**src/rtl/dmem_wb_bridge_if.sv**
```systemverilog
// dmem_wb_bridge_if: Wishbone classic bus between the data-memory bridge and its slaves
interface dmem_wb_bridge_if #(
  parameter int ADDR_WIDTH = 16
);
  logic [ADDR_WIDTH-3:0] adr;
  logic [31:0]           dat_w;
  logic [31:0]           dat_r;
  logic                  we;
  logic [3:0]            sel;
  logic                  stb;
  logic                  cyc;
  logic                  ack;
  modport master (output adr, dat_w, we, sel, stb, cyc, input dat_r, ack);
  modport slave  (input adr, dat_w, we, sel, stb, cyc, output dat_r, ack);
endinterface

```
**src/rtl/dmem_wb_bridge.sv**
```systemverilog
// dmem_wb_bridge: core load/store port to single Wishbone classic cycles with alignment check and timeout
module dmem_wb_bridge #(
  parameter int ADDR_WIDTH     = 16,
  parameter int TIMEOUT_CYCLES = 255
) (
  input  logic                   wb_clk_i,
  input  logic                   wb_rst_ni,
  input  logic                   req_valid_i,
  output logic                   req_ready_o,
  input  logic                   req_we_i,
  input  logic [31:0]            req_addr_i,
  input  logic [1:0]             req_size_i,
  input  logic                   req_unsigned_i,
  input  logic [31:0]            req_wdata_i,
  output logic                   resp_valid_o,
  output logic [31:0]            resp_rdata_o,
  output logic                   resp_err_o,
  dmem_wb_bridge_if.master       wb
);
  typedef enum logic {IDLE, BUS} state_t;
  state_t      state;
  logic [15:0] timer;
  logic [1:0]  size_q;
  logic [1:0]  off_q;
  logic        uns_q;
  logic        accept;
  logic        misaligned;
  logic [3:0]  sel_d;
  logic [31:0] wdat_d;
  logic [31:0] sh;
  logic [31:0] ext;
  logic        unused_addr;
  assign unused_addr = ^req_addr_i;
  assign accept = req_valid_i & req_ready_o;
  assign sh = wb.dat_r >> {off_q, 3'b000};
  // decode lane selects, replicated store data, alignment and the extended load result
  always_comb begin
    misaligned = (req_size_i == 2'b11) | (req_size_i == 2'b01 & req_addr_i[0]) |
                 (req_size_i == 2'b10 & |req_addr_i[1:0]);
    sel_d  = req_size_i == 2'b00 ? 4'b0001 << req_addr_i[1:0] :
             req_size_i == 2'b01 ? (req_addr_i[1] ? 4'b1100 : 4'b0011) : 4'b1111;
    wdat_d = req_size_i == 2'b00 ? {4{req_wdata_i[7:0]}} :
             req_size_i == 2'b01 ? {2{req_wdata_i[15:0]}} : req_wdata_i;
    ext    = size_q == 2'b00 ? {{24{~uns_q & sh[7]}}, sh[7:0]} :
             size_q == 2'b01 ? {{16{~uns_q & sh[15]}}, sh[15:0]} : sh;
  end
  // control FSM: accept or reject requests, run one bus cycle, respond on ack or timeout
  always_ff @(posedge wb_clk_i or negedge wb_rst_ni) begin
    if (!wb_rst_ni) begin
      state        <= IDLE;
      timer        <= '0;
      size_q       <= '0;
      off_q        <= '0;
      uns_q        <= 1'b0;
      req_ready_o  <= 1'b0;
      resp_valid_o <= 1'b0;
      resp_err_o   <= 1'b0;
      resp_rdata_o <= '0;
      wb.cyc       <= 1'b0;
      wb.stb       <= 1'b0;
      wb.we        <= 1'b0;
      wb.sel       <= '0;
      wb.adr       <= '0;
      wb.dat_w     <= '0;
    end else begin
      resp_valid_o <= 1'b0;
      if (state == IDLE) begin
        req_ready_o <= ~(accept & ~misaligned);
        if (accept && misaligned) begin
          resp_valid_o <= 1'b1;
          resp_err_o   <= 1'b1;
          resp_rdata_o <= '0;
        end else if (accept) begin
          state    <= BUS;
          timer    <= '0;
          size_q   <= req_size_i;
          off_q    <= req_addr_i[1:0];
          uns_q    <= req_unsigned_i;
          wb.cyc   <= 1'b1;
          wb.stb   <= 1'b1;
          wb.we    <= req_we_i;
          wb.sel   <= sel_d;
          wb.adr   <= req_addr_i[ADDR_WIDTH-1:2];
          wb.dat_w <= wdat_d;
        end
      end else if (wb.ack || timer == 16'(TIMEOUT_CYCLES - 1)) begin
        state        <= IDLE;
        wb.cyc       <= 1'b0;
        wb.stb       <= 1'b0;
        req_ready_o  <= 1'b1;
        resp_valid_o <= 1'b1;
        resp_err_o   <= ~wb.ack;
        resp_rdata_o <= (wb.ack && !wb.we) ? ext : '0;
      end else begin
        timer <= timer + 16'd1;
      end
    end
  end
endmodule
```
**src/flat_wrapper.sv**
```systemverilog
// flat-port wrapper written by rule: the top's interface ports become plain ports
module dmem_wb_bridge_flat 
#(
  parameter int ADDR_WIDTH     = 16,
  parameter int TIMEOUT_CYCLES = 255
)
  (wb_clk_i, wb_rst_ni, req_valid_i, req_ready_o, req_we_i, req_addr_i, req_size_i, req_unsigned_i, req_wdata_i, resp_valid_o, resp_rdata_o, resp_err_o, wb_adr, wb_dat_w, wb_we, wb_sel, wb_stb, wb_cyc, wb_dat_r, wb_ack);
  dmem_wb_bridge_if #(.ADDR_WIDTH(ADDR_WIDTH)) wb_i ();
  input  logic wb_clk_i;
  input  logic wb_rst_ni;
  input  logic req_valid_i;
  output logic req_ready_o;
  input  logic req_we_i;
  input  logic [31:0] req_addr_i;
  input  logic [1:0] req_size_i;
  input  logic req_unsigned_i;
  input  logic [31:0] req_wdata_i;
  output logic resp_valid_o;
  output logic [31:0] resp_rdata_o;
  output logic resp_err_o;
  output wire logic [$bits(wb_i.adr)-1:0] wb_adr;
  output wire logic [$bits(wb_i.dat_w)-1:0] wb_dat_w;
  output wire logic [$bits(wb_i.we)-1:0] wb_we;
  output wire logic [$bits(wb_i.sel)-1:0] wb_sel;
  output wire logic [$bits(wb_i.stb)-1:0] wb_stb;
  output wire logic [$bits(wb_i.cyc)-1:0] wb_cyc;
  input wire logic [$bits(wb_i.dat_r)-1:0] wb_dat_r;
  input wire logic [$bits(wb_i.ack)-1:0] wb_ack;
  assign wb_adr = wb_i.adr;
  assign wb_dat_w = wb_i.dat_w;
  assign wb_we = wb_i.we;
  assign wb_sel = wb_i.sel;
  assign wb_stb = wb_i.stb;
  assign wb_cyc = wb_i.cyc;
  assign wb_i.dat_r = wb_dat_r;
  assign wb_i.ack = wb_ack;
  dmem_wb_bridge #(.ADDR_WIDTH(ADDR_WIDTH), .TIMEOUT_CYCLES(TIMEOUT_CYCLES)) u_core (.wb_clk_i(wb_clk_i), .wb_rst_ni(wb_rst_ni), .req_valid_i(req_valid_i), .req_ready_o(req_ready_o), .req_we_i(req_we_i), .req_addr_i(req_addr_i), .req_size_i(req_size_i), .req_unsigned_i(req_unsigned_i), .req_wdata_i(req_wdata_i), .resp_valid_o(resp_valid_o), .resp_rdata_o(resp_rdata_o), .resp_err_o(resp_err_o), .wb(wb_i));
endmodule
```
**config.mk**
```make
export PLATFORM = ihp-sg13g2
export DESIGN_NAME = dmem_wb_bridge_flat
export DESIGN_NICKNAME = d
export VERILOG_FILES = /design/src/rtl/dmem_wb_bridge_if.sv /design/src/rtl/dmem_wb_bridge.sv /design/src/flat_wrapper.sv
export SDC_FILE = /design/constraint.sdc
export NUM_CORES = 1
export LEC_CHECK = 0
export BUFFER_PORTS_ARGS = -buffer_cell sg13g2_buf_2
export CORE_MARGIN = 18
export CORE_UTILIZATION = 31
export CTS_CLUSTER_SIZE = 7
export DETAILED_ROUTE_END_ITERATION = 10
export GPL_TIMING_DRIVEN = 0
export PLACE_DENSITY_LB_ADDON = 0.1
export SYNTH_ARGS = -nofsm -noshare
export SYNTH_HDL_FRONTEND = slang
export SYNTH_SLANG_ARGS = --single-unit
```
**constraint.sdc**
```tcl
create_clock -name wb_clk_i -period 1.26 [get_ports wb_clk_i]
set_input_delay 0 -clock wb_clk_i [delete_from_list [all_inputs] [get_ports wb_clk_i]]
set_output_delay 0 -clock wb_clk_i [all_outputs]
set_load 0.01 [all_outputs]
```
==> results of run 1 <==
-- timing repair --
action	in CTS	in global routing
setup buffers	15	11
pin swaps	34	14
endpoints found under the hold margin	63	0
hold buffers	71	0
setup endpoints to repair	94	73
gates cloned	0	0
gates resized for setup	57	32
-- logic make-up after synthesis --
logic type | Yosys count
AND/OR/NAND/NOR | 164
AO/OA/AOI/OAI | 149
flip-flops | 109
multiplexers | 56
buffers and inverters | 50
XOR/XNOR | 8
-- sequential cells by signal (all words and copies together) (netlist names) --
signal	cells
u_core.size_q	2
u_core.resp_err_o	1
u_core.state	1
u_core.wb.dat_w	32
u_core.wb.adr	14
u_core.timer	16
u_core.resp_valid_o	1
u_core.resp_rdata_o	32
u_core.req_ready_o	1
u_core.wb.stb	1
u_core.uns_q	1
u_core.wb.sel	4
u_core.wb.we	1
u_core.off_q	2
-- area by class of cell --
| class | count | share of cell area |
|---|---|---|
| inverters | 10 | 0.004118 |
| repair buffers | 321 | 0.2556 |
| clock buffers | 17 | 0.05153 |
| plain buffers | 38 | 0.03918 |
| multi-input cells | 377 | 0.2806 |
| flip-flops and latches | 109 | 0.3679 |
| clock inverters | 3 | 0.001123 |
-- worst min-delay path by stage --
stage,start,endpoint,slack [ps],cells after the start
after floorplan,wb_rst_ni,u_core.off_q[0],100,0
after global placement,req_we_i,u_core.wb.we,190,2
after detailed placement,req_we_i,u_core.wb.we,200,2
after CTS,wb_dat_r[20],u_core.resp_rdata_o[12],9,4
after global routing,wb_dat_r[20],u_core.resp_rdata_o[12],10,4
final,wb_ack,u_core.timer[1],30,5
-- per-stage QoR --
step / utilization / setup WS, ps
after floorplan: - / 39.13
after global placement: 0.3634 / -417.5
after detailed placement: 0.3746 / -396.3
after CTS: 0.4488 / -104.7
after global routing: 0.4584 / -212.8
final: 0.4584 / -133.0
-- layer usage --
layer / vias to the layer above / routed length (um)
Metal1: 2617 / -
Metal2: 2397 / 14810
Metal3: 88 / 12060
Metal4: 0 / 504
Metal5: - / 0
-- worst max-delay path: cells and delay by family, from the launching register on --
| kind | cells | cell delay [ps] |
|---|---|---|
| DFF | 1 | 190 |
| muxes | 1 | 190 |
| AOI/OAI and AO/OA | 4 | 460 |
| buffers and inverters | 5 | 440 |
-- power breakdown --
group	internal, W	switching (W)	total (W)
combinational	0.00168	0.00137	0.00305
sequential	0.00587	0.000336	0.00621
clock	0.00191	0.00101	0.00292
-- layout by cell type, fill, tap and decap left out, drive strengths merged --
cell and n:
buf 305, dfrbpq 109, dlygate4sd3 71, a21oi 68, nand2 67, mux2 56, a21o 39, o21ai 32
nor2 24, nor2b 21, nand2b 19, inv 13, a22oi 8, nand3 7, nor3 7, xor2 6
and2 5, nand4 4, nor4 3, or3 2, a221oi 2, xnor2 2, nand3b 1, or4 1
or2 1, and4 1, and3 1
==> impl_metrics.csv, run 1 <==
group,metric,value,unit
place,portBuffers,175,
clock_tree,ctsRootBufferMaster,"sg13g2_buf_8",
final_layout,area.growth.synth_to_final,46.29,%
route,drt_first_iter_violations,254,
setup_path,r2r_end,"u_core.resp_rdata_o[25]",
clock_tree,cts.reportedPaths.clkPinSlew,30,ps
global_route,global_route.overflow_total,0,
global_route,grt.metal2_usage,0.1943,
min_path,worst_hold_path_type,"in2reg",
global_route,grt_util_metal3,0.1256,
yosys,synthesis.yosys.warnings,1,
sta,timing.max_slew.rel_slack,0.8850,
sta,period_share,1.106,
floorplan,die_area,46250,um^2
global_route,number_of_global_route_vias_before_repair,5557,
global_route,global_route_wire_length_before_repair,40500,um
yosys,syn-cell-area,9939,um^2
setup_path,rrSetupSlack,-130,ps
final_layout,cell_area_after_layout,14540,um^2
final_layout,sequential_cell_area,5349,um^2
yosys,ys_seq_elements,109,
global_route,gr_metal4_demand_resource,0.001055,
yosys,postSynthCellCount,536,
clock_tree,cts.sinks,109,
route,post_drt_wl_per_cell,31.28,um
setup_path,timing.critical_path.required,1450,ps
place,finalWeightedCongestion,0.5560,
yosys,synth_comb_area_leader,"compound AO/OA/AOI/OAI gates",
sta,fin_skew,4.894,ps
setup_path,arrival_time_at_the_worst_endpoint,1580,ps
pwr,total_power,0.01218,W
place,detailed_place.area,11880,um^2
sta,finalHoldViolations,0,
final_layout,insertedDiodeCount,0,
yosys,synth_compound_area_frac,0.1528,
floorplan,taps,0,
sta,finalSetupViolations,32,
global_route,grt.busiest_layer,"Metal2",
final_layout,fill_cells,1897,
place,placedCellCount,760,
final_layout,drive_gt1_frac,0.3017,
yosys,yosys-top-cells-count,"109 x sg13g2_dfrbpq_1, 68 x sg13g2_a21oi_1, 67 x sg13g2_nand2_1",
clock_tree,numCtsBuffers,17,
global_route,grtUsageTotal,0.07846,
setup_path,timing.critical_path.mode_cell,"sg13g2_buf_8",
clock_tree,clk_path_buf_depth,2,
outcome,violations,"fanout limit, setup timing",
sta,slew_at_the_pin_with_the_worst_max_slew_slack,288.4,ps
yosys,ys_dominant_reg_cell,"sg13g2_dfrbpq_1",
setup_path,path_class,"reg2reg",
final_layout,post_layout_nonfiller_instances,875,
route,post_drt_via_cell_ratio,5.831,
sta,final.min_clock_period,1393,ps
run,max_cap_viol_count,0,
setup_path,critical_path.reg2reg.startpoint,"u_core.off_q[1]",
yosys,synthesis.area_per_instance,18.54,um^2
place,detail_placement_hpwl,21400,um
yosys,postSynthNetCount,640,
yosys,synth.area.top_cells,"sg13g2_dfrbpq_1 54%, sg13g2_mux2_1 10%, sg13g2_a21oi_1 6.2%, sg13g2_a21o_1 5.0%, sg13g2_nand2_1 4.9%",
route,postRouteWirelength,27370,um
floorplan,die_w,215.1,um
sta,post-route-worst-setup-slack,-133.0,ps
setup_path,critical-path-max-stage-delay,190,ps
route,remaining_drc_errors,0,
sta,timing.final.max_slew_violations,0,
final_layout,multi_input_area,4081,um^2
global_route,grt_start_max_net_pins,17,
sta,finalSetupTns,-2750,ps
floorplan,die_height,215.1,um
floorplan,floorplan.io_pins,192,
setup_path,worst_path_max_delay_cell,"sg13g2_dfrbpq_1",
outcome,status,"finished, violations left",
setup_path,critical_path.cell_chain,"buf_8 -> buf_8 -> mux2_1 -> a22oi_1 -> a21o_1 -> buf_8 -> buf_2 -> buf_8 -> a21oi_1 -> a21o_1",
yosys,leading_cell_type_by_number_of_instances_after_synthesis,"sg13g2_dfrbpq_1",
clock_tree,cts_tree,"built",
pwr,vdd.ir_drop.worst,0.007708,V
route,firstDrtPassIters,4,
yosys,seq_area_frac_synth,0.5373,
setup_path,critical_path.endpoint,"u_core.resp_rdata_o[25]",
clock_tree,cts_htree_levels,4,
global_route,antenna_found_initial,0,
pwr,power_density,838.0,nW/um^2
yosys,synthMuxAreaShare,0.1022,
sta,final.hold.worst_slack,26.97,ps
setup_path,worst_setup_path_startpoint,"u_core.off_q[1]",
yosys,synthXorXnorAreaFrac,0.01168,
sta,grt_setup_unrepaired,"true",
floorplan,coreArea,31720,um^2
final_layout,num-nets-final,978,
yosys,yosys.area_share.simple,0.1411,
yosys,yosys_top_cell_area_share,0.5373,
sta,fanout_violations,1,
clock_tree,clk_latency_worst_skew_pair,300,ps
yosys,synth_top_cell_by_area,"sg13g2_dfrbpq_1",
setup_path,rr_worst_depth,10,
setup_path,timing.critical_path.fanout_max,8,
setup_path,worstSetupEndpointType,"flip-flop",
yosys,post_synth_num_cell_types,34,
sta,timing.fmax,0.7179,GHz
pwr,p_leak,1189,nW
route,via_count,5102,
floorplan,fp-row-count,47,
route,antenna_violating_nets_post_route,0,
floorplan,start_util,0.3133,
setup_path,start_kind,"flip-flop",
No activity file was read; power rests on OpenSTA's default activity.
==> run 2: changes to the inputs <==
--- a/config.mk
+++ b/config.mk
@@ -7,7 +7,7 @@
 export LEC_CHECK = 0
 export BUFFER_PORTS_ARGS = -buffer_cell sg13g2_buf_2
 export CORE_MARGIN = 18
-export CORE_UTILIZATION = 31
+export CORE_UTILIZATION = 47
 export CTS_CLUSTER_SIZE = 7
 export DETAILED_ROUTE_END_ITERATION = 10
 export GPL_TIMING_DRIVEN = 0
==> run 2 against run 1 <==
Effect of this change: the run still ends with fanout limit, setup timing unresolved; final cell count shrank 0.34%; clock power is essentially flat; sequential power is essentially flat; critical endpoint is now u_core.resp_rdata_o[13]; die area shrank 29%.
==> impl_metrics.csv, run 2 (synthesized netlist as in run 1, its figures left out) <==
group,metric,value,unit
final_layout,sequential_cell_area,5352,um^2
global_route,global_route.overflow_total,0,
route,dr_wl_metal4,1660,um
final_layout,fin_util,0.6908,
setup_path,worst_setup_path_startpoint,"u_core.timer[4]",
run,max_cap_viol_count,0,
place,detail_placement_hpwl,19280,um
sta,finalSetupTns,-1761,ps
route,metal3WireLength,10600,um
place,placedCellCount,761,
min_path,worst_hold_path_type,"in2reg",
global_route,global_route_wire_length_before_repair,39430,um
final_layout,drive_gt1_frac,0.3073,
floorplan,die_w,181.4,um
place,portBuffers,175,
floorplan,fp-row-count,38,
pwr,power_density,842.5,nW/um^2
sta,timing.final.max_slew_violations,0,
final_layout,area.growth.synth_to_final,44.72,%
floorplan,die_height,181.4,um
setup_path,timing.critical_path.required,1440,ps
outcome,violations,"fanout limit, setup timing",
final_layout,insertedDiodeCount,0,
global_route,grtUsageTotal,0.1058,
route,postRouteWirelength,26300,um
pwr,vdd.ir_drop.worst,0.02436,V
sta,finalHoldViolations,0,
setup_path,critical_path.reg2reg.startpoint,"u_core.timer[4]",
clock_tree,ctsRootBufferMaster,"sg13g2_buf_8",
global_route,number_of_global_route_vias_before_repair,5434,
route,route.layer.metal2.wl,14000,um
global_route,antenna_found_initial,0,
final_layout,multi_input_area,4117,um^2
clock_tree,cts_tree,"built",
clock_tree,cts.sinks,109,
route,drt_first_iter_violations,394,
floorplan,taps,0,
route,antenna_violating_nets_post_route,0,
sta,grt_setup_unrepaired,"true",
sta,post-route-worst-setup-slack,-77.33,ps
route,via_count,5266,
sta,final.min_clock_period,1337,ps
route,firstDrtPassIters,5,
sta,timing.fmax,0.7478,GHz
clock_tree,clk_path_buf_depth,2,
setup_path,timing.critical_path.fanout_max,8,
setup_path,start_kind,"flip-flop",
floorplan,floorplan.io_pins,192,
sta,finalSetupViolations,32,
clock_tree,numCtsBuffers,17,
global_route,grt_start_max_net_pins,17,
place,pre_cts_slack,-423.3,ps
final_layout,largestRegisters,"u_core.resp_rdata_o x32, u_core.wb.dat_w x32, u_core.timer x16",
sta,timing.max_slew.rel_slack,0.8904,
setup_path,worstSetupEndpointType,"flip-flop",
setup_path,path_class,"reg2reg",
place,finalWeightedCongestion,0.5433,
sta,period_share,1.061,
final_layout,layout_common_cells,"195 x sg13g2_buf_2, 102 x sg13g2_dfrbpq_1, 67 x sg13g2_dlygate4sd3_1, 66 x sg13g2_nand2_1, 65 x sg13g2_buf_1",
pwr,p_leak,538.7,nW
sta,fin_skew,5.325,ps
outcome,status,"finished, violations left",
clock_tree,cts.reportedPaths.clkPinSlew,30,ps
floorplan,die_area,32910,um^2
final_layout,num-nets-final,975,
final_layout,layout.cells.most_common,"sg13g2_buf_2",
min_path,worstHoldStart,"req_valid_i",
setup_path,arrival_time_at_the_worst_endpoint,1510,ps
route,post_drt_via_cell_ratio,6.039,
sta,fanout_violations,1,
clock_tree,clk_latency_worst_skew_pair,290,ps
final_layout,post_layout_nonfiller_instances,872,
floorplan,start_util,0.4773,
floorplan,coreArea,20820,um^2
clock_tree,cts_htree_levels,4,
sta,slew_at_the_pin_with_the_worst_max_slew_slack,274.9,ps
final_layout,fill_cells,930,
route,remaining_drc_errors,0,
route,post_drt_wl_per_cell,30.16,um
## run 2: cell type report
class,instances,share of cell area
sequential,109,0.3721
timing repair buffer,320,0.2494
clock buffer,17,0.05209
clock inverter,3,0.001135
inverter,10,0.003910
buffer,36,0.03519
multi-input combinational,377,0.2862
## run 2: stage by stage
step | hold WS (ps) | power (W) | area, um^2
after floorplan | 95.57 | 0.007535 | 9939
after global placement | 193.0 | 0.008651 | 11530
after detailed placement | 195.2 | 0.008782 | 11890
after CTS | 4.247 | 0.01212 | 14190
after global routing | 12.03 | 0.01258 | 14380
final | 11.28 | 0.01212 | 14380
## run 2: timing repair
action                                  in CTS  in global routing
pin swaps                                   25                 10
endpoints found under the hold margin       61                  0
setup buffers                               13                 15
hold buffers                                67                  0
resized for setup                           65                 16
endpoints found under the setup margin      94                 75
## run 2: path summary, 6_finish.rpt
check,to,cells past startpoint,slack [ps]
setup / recovery,u_core.resp_rdata_o[13],9,-80
hold / removal,u_core.resp_err_o,4,10
setup reg to reg,u_core.resp_rdata_o[13],9,-80
hold reg to reg,u_core.wb.dat_w[16],2,280
max in group asynchronous,u_core.timer[2],4,580
min in group asynchronous,u_core.timer[14],2,110
## run 2: metal layers
layer | global-route usage | vias to the layer above | part of all wire
Metal1 | - | 2612 | -
Metal2 | 0.2804 | 2457 | 0.53
Metal3 | 0.1510 | 194 | 0.40
Metal4 | 0.008451 | 3 | 0.063
Metal5 | 0 | - | 0.0013
## run 2: critical path, stage by stage, from the launching register on
cell and delay (ps):
sg13g2_dfrbpq_2 200, sg13g2_nand4_1 130, sg13g2_buf_4 110, sg13g2_nor4_2 130
sg13g2_and2_2 140, sg13g2_a221oi_1 110, sg13g2_buf_8 130, sg13g2_buf_16 80
sg13g2_buf_16 70, sg13g2_a21o_1 110
## run 2: report_power, final
group | total, W | internal [W] | switching (W)
logic | 0.00301 | 0.00164 | 0.00137
clock network | 0.00291 | 0.00191 | 0.000999
registers | 0.00620 | 0.00587 | 0.000326
total | 0.0121 | 0.00942 | 0.00270
==> run 3: changes to the inputs <==
--- a/config.mk
+++ b/config.mk
@@ -12,6 +12,7 @@
 export DETAILED_ROUTE_END_ITERATION = 10
 export GPL_TIMING_DRIVEN = 0
 export PLACE_DENSITY_LB_ADDON = 0.1
+export RECOVER_POWER = 100
 export SYNTH_ARGS = -nofsm -noshare
 export SYNTH_HDL_FRONTEND = slang
 export SYNTH_SLANG_ARGS = --single-unit
==> run 3 against run 2 <==
Effect of this change: the run still ends with fanout limit, setup timing unresolved; clock power is essentially flat; design area is 1.2% lower; clock-buffer cell count unchanged; worst setup slack lost 18 ps; combinational power is 5% lower; sequential power is essentially flat.
==> impl_metrics.csv, run 3 (synthesized netlist as in run 1, its figures left out) <==
group,metric,value,unit
sta,post-route-worst-setup-slack,-95.35,ps
setup_path,worst_path_max_delay_cell,"sg13g2_dlygate4sd2_1",
global_route,number_of_global_route_vias_before_repair,5434,
route,drt_first_iter_violations,333,
clock_tree,cts.sinks,109,
sta,finalSetupViolations,47,
sta,finalHoldViolations,0,
clock_tree,cts_tree,"built",
clock_tree,clk_path_buf_depth,2,
place,detailed_place.area,11890,um^2
global_route,grtUsageTotal,0.1058,
final_layout,insertedDiodeCount,0,
pwr,power_density,840.8,nW/um^2
floorplan,die_height,181.4,um
route,antenna_violating_nets_post_route,0,
setup_path,timing.critical_path.required,1430,ps
setup_path,arrival_time_at_the_worst_endpoint,1530,ps
route,postRouteWirelength,26160,um
pwr,p_leak,535.8,nW
clock_tree,ctsRootBufferMaster,"sg13g2_buf_8",
place,finalWeightedCongestion,0.5433,
route,via_count,5287,
floorplan,start_util,0.4773,
setup_path,timing.critical_path.fanout_max,8,
sta,timing.final.max_slew_violations,0,
final_layout,num-nets-final,975,
floorplan,fp-row-count,38,
global_route,global_route.overflow_total,0,
sta,final.min_clock_period,1355,ps
setup_path,path_class,"reg2reg",
route,post_drt_via_cell_ratio,6.063,
clock_tree,numCtsBuffers,17,
global_route,antenna_found_initial,0,
run,max_cap_viol_count,0,
setup_path,worstSetupEndpointType,"flip-flop",
route,remaining_drc_errors,0,
setup_path,critical-path-max-stage-delay,240,ps
global_route,global_route_wire_length_before_repair,39430,um
setup_path,critical_path.top_delay_family,"buffers and inverters",
clock_tree,cts_htree_levels,4,
outcome,violations,"fanout limit, setup timing",
route,post_drt_wl_per_cell,30.00,um
sta,finalSetupTns,-2968,ps
sta,fin_skew,5.578,ps
place,portBuffers,175,
min_path,worst_hold_path_type,"in2reg",
outcome,status,"finished, violations left",
floorplan,die_w,181.4,um
sta,period_share,1.076,
floorplan,floorplan.io_pins,192,
place,detail_placement_hpwl,19280,um
final_layout,drive_gt1_frac,0.1995,
floorplan,taps,0,
clock_tree,clk_latency_worst_skew_pair,290,ps
global_route,grt_start_max_net_pins,17,
final_layout,area.growth.synth_to_final,42.92,%
final_layout,cell_area_after_layout,14200,um^2
final_layout,layout.cells.most_common,"sg13g2_buf_1",
final_layout,layout_common_cells,"157 x sg13g2_buf_1, 105 x sg13g2_buf_2, 103 x sg13g2_dfrbpq_1, 67 x sg13g2_dlygate4sd3_1, 66 x sg13g2_nand2_1",
floorplan,coreArea,20820,um^2
setup_path,start_kind,"flip-flop",
setup_path,cp.buffers_inverters,3,
final_layout,largestRegisters,"u_core.resp_rdata_o x32, u_core.wb.dat_w x32, u_core.timer x16",
route,firstDrtPassIters,5,
clock_tree,cts.reportedPaths.clkPinSlew,30,ps
floorplan,die_area,32910,um^2
sta,timing.fmax,0.7378,GHz
sta,slew_at_the_pin_with_the_worst_max_slew_slack,276.7,ps
sta,fanout_violations,1,
setup_path,critical_path.cell_chain,"nand3b_1 -> a21o_1 -> dlygate4sd2_1 -> buf_2 -> buf_1 -> mux2_1",
sta,grt_setup_unrepaired,"true",
sta,timing.max_slew.rel_slack,0.8897,
pwr,vdd.ir_drop.worst,0.01184,V
==> run 3: routing by layer <==
layer / vias up / track usage / wire length, um
Metal4: 2 / 0.008451 / 1746
Metal3: 219 / 0.1510 / 10610
Metal5: - / 0 / 9
Metal1: 2614 / - / -
Metal2: 2452 / 0.2804 / 13800
==> run 3: path summary, 6_finish.rpt <==
| check | start | endpoint | slack, ps | depth (start not counted) |
|---|---|---|---|---|
| setup / recovery | u_core.state | u_core.wb.adr[12] | -100 | 6 |
| hold reg to reg | u_core.wb.dat_w[16] | u_core.wb.dat_w[16] | 280 | 2 |
| hold / removal | req_valid_i | u_core.resp_err_o | 10 | 4 |
| setup reg to reg | u_core.state | u_core.wb.adr[12] | -100 | 6 |
| max in group asynchronous | wb_rst_ni | u_core.timer[2] | 530 | 4 |
| min in group asynchronous | wb_rst_ni | u_core.timer[14] | 150 | 2 |
==> run 3: cell type report <==
| type | instances | area (um^2) |
|---|---|---|
| Fill cell | 985 | 6617 |
| Sequential cell | 109 | 5351 |
| Multi-Input combinational cell | 377 | 4117 |
| Timing Repair Buffer | 320 | 3413 |
| Clock buffer | 17 | 749.3 |
| Buffer | 36 | 502.6 |
| Inverter | 10 | 56.25 |
| Clock inverter | 3 | 16.33 |
==> run 3: worst min-delay path, cell delays in order <==
cell and delay, ps:
sg13g2_buf_2 60, sg13g2_and3_1 70, sg13g2_nor3_1 80, sg13g2_a21oi_1 50
==> run 3: metrics by stage <==
stage                     setup slack [ps]  total power, W  hold slack [ps]  std cells    util
final                               -95.35         0.01194            11.98        872  0.6822
after global routing                -180.5         0.01241            12.04        872  0.6822
after CTS                           -54.88         0.01212            4.247        857  0.6814
after detailed placement            -423.3        0.008782            195.2        761  0.5710
after global placement              -323.2        0.008651            193.0        711  0.5536
after floorplan                      39.13        0.007535            95.57        536       -
==> run 3: power by group <==
| group | total (W) | internal [W] | switching, W |
|---|---|---|---|
| Sequential | 0.00619 | 0.00587 | 0.000313 |
| Combinational | 0.00285 | 0.00148 | 0.00137 |
| Clock | 0.00291 | 0.00191 | 0.00100 |
| Total | 0.0119 | 0.00926 | 0.00269 |
==> run 3: timing repair <==
| item | CTS | global route |
|---|---|---|
| hold buffers | 67 | 0 |
| endpoints found under the hold margin | 61 | 0 |
| setup buffers | 13 | 15 |
| endpoints found under the setup margin | 94 | 75 |
| pin swaps | 25 | 10 |
| resized for setup | 65 | 16 |
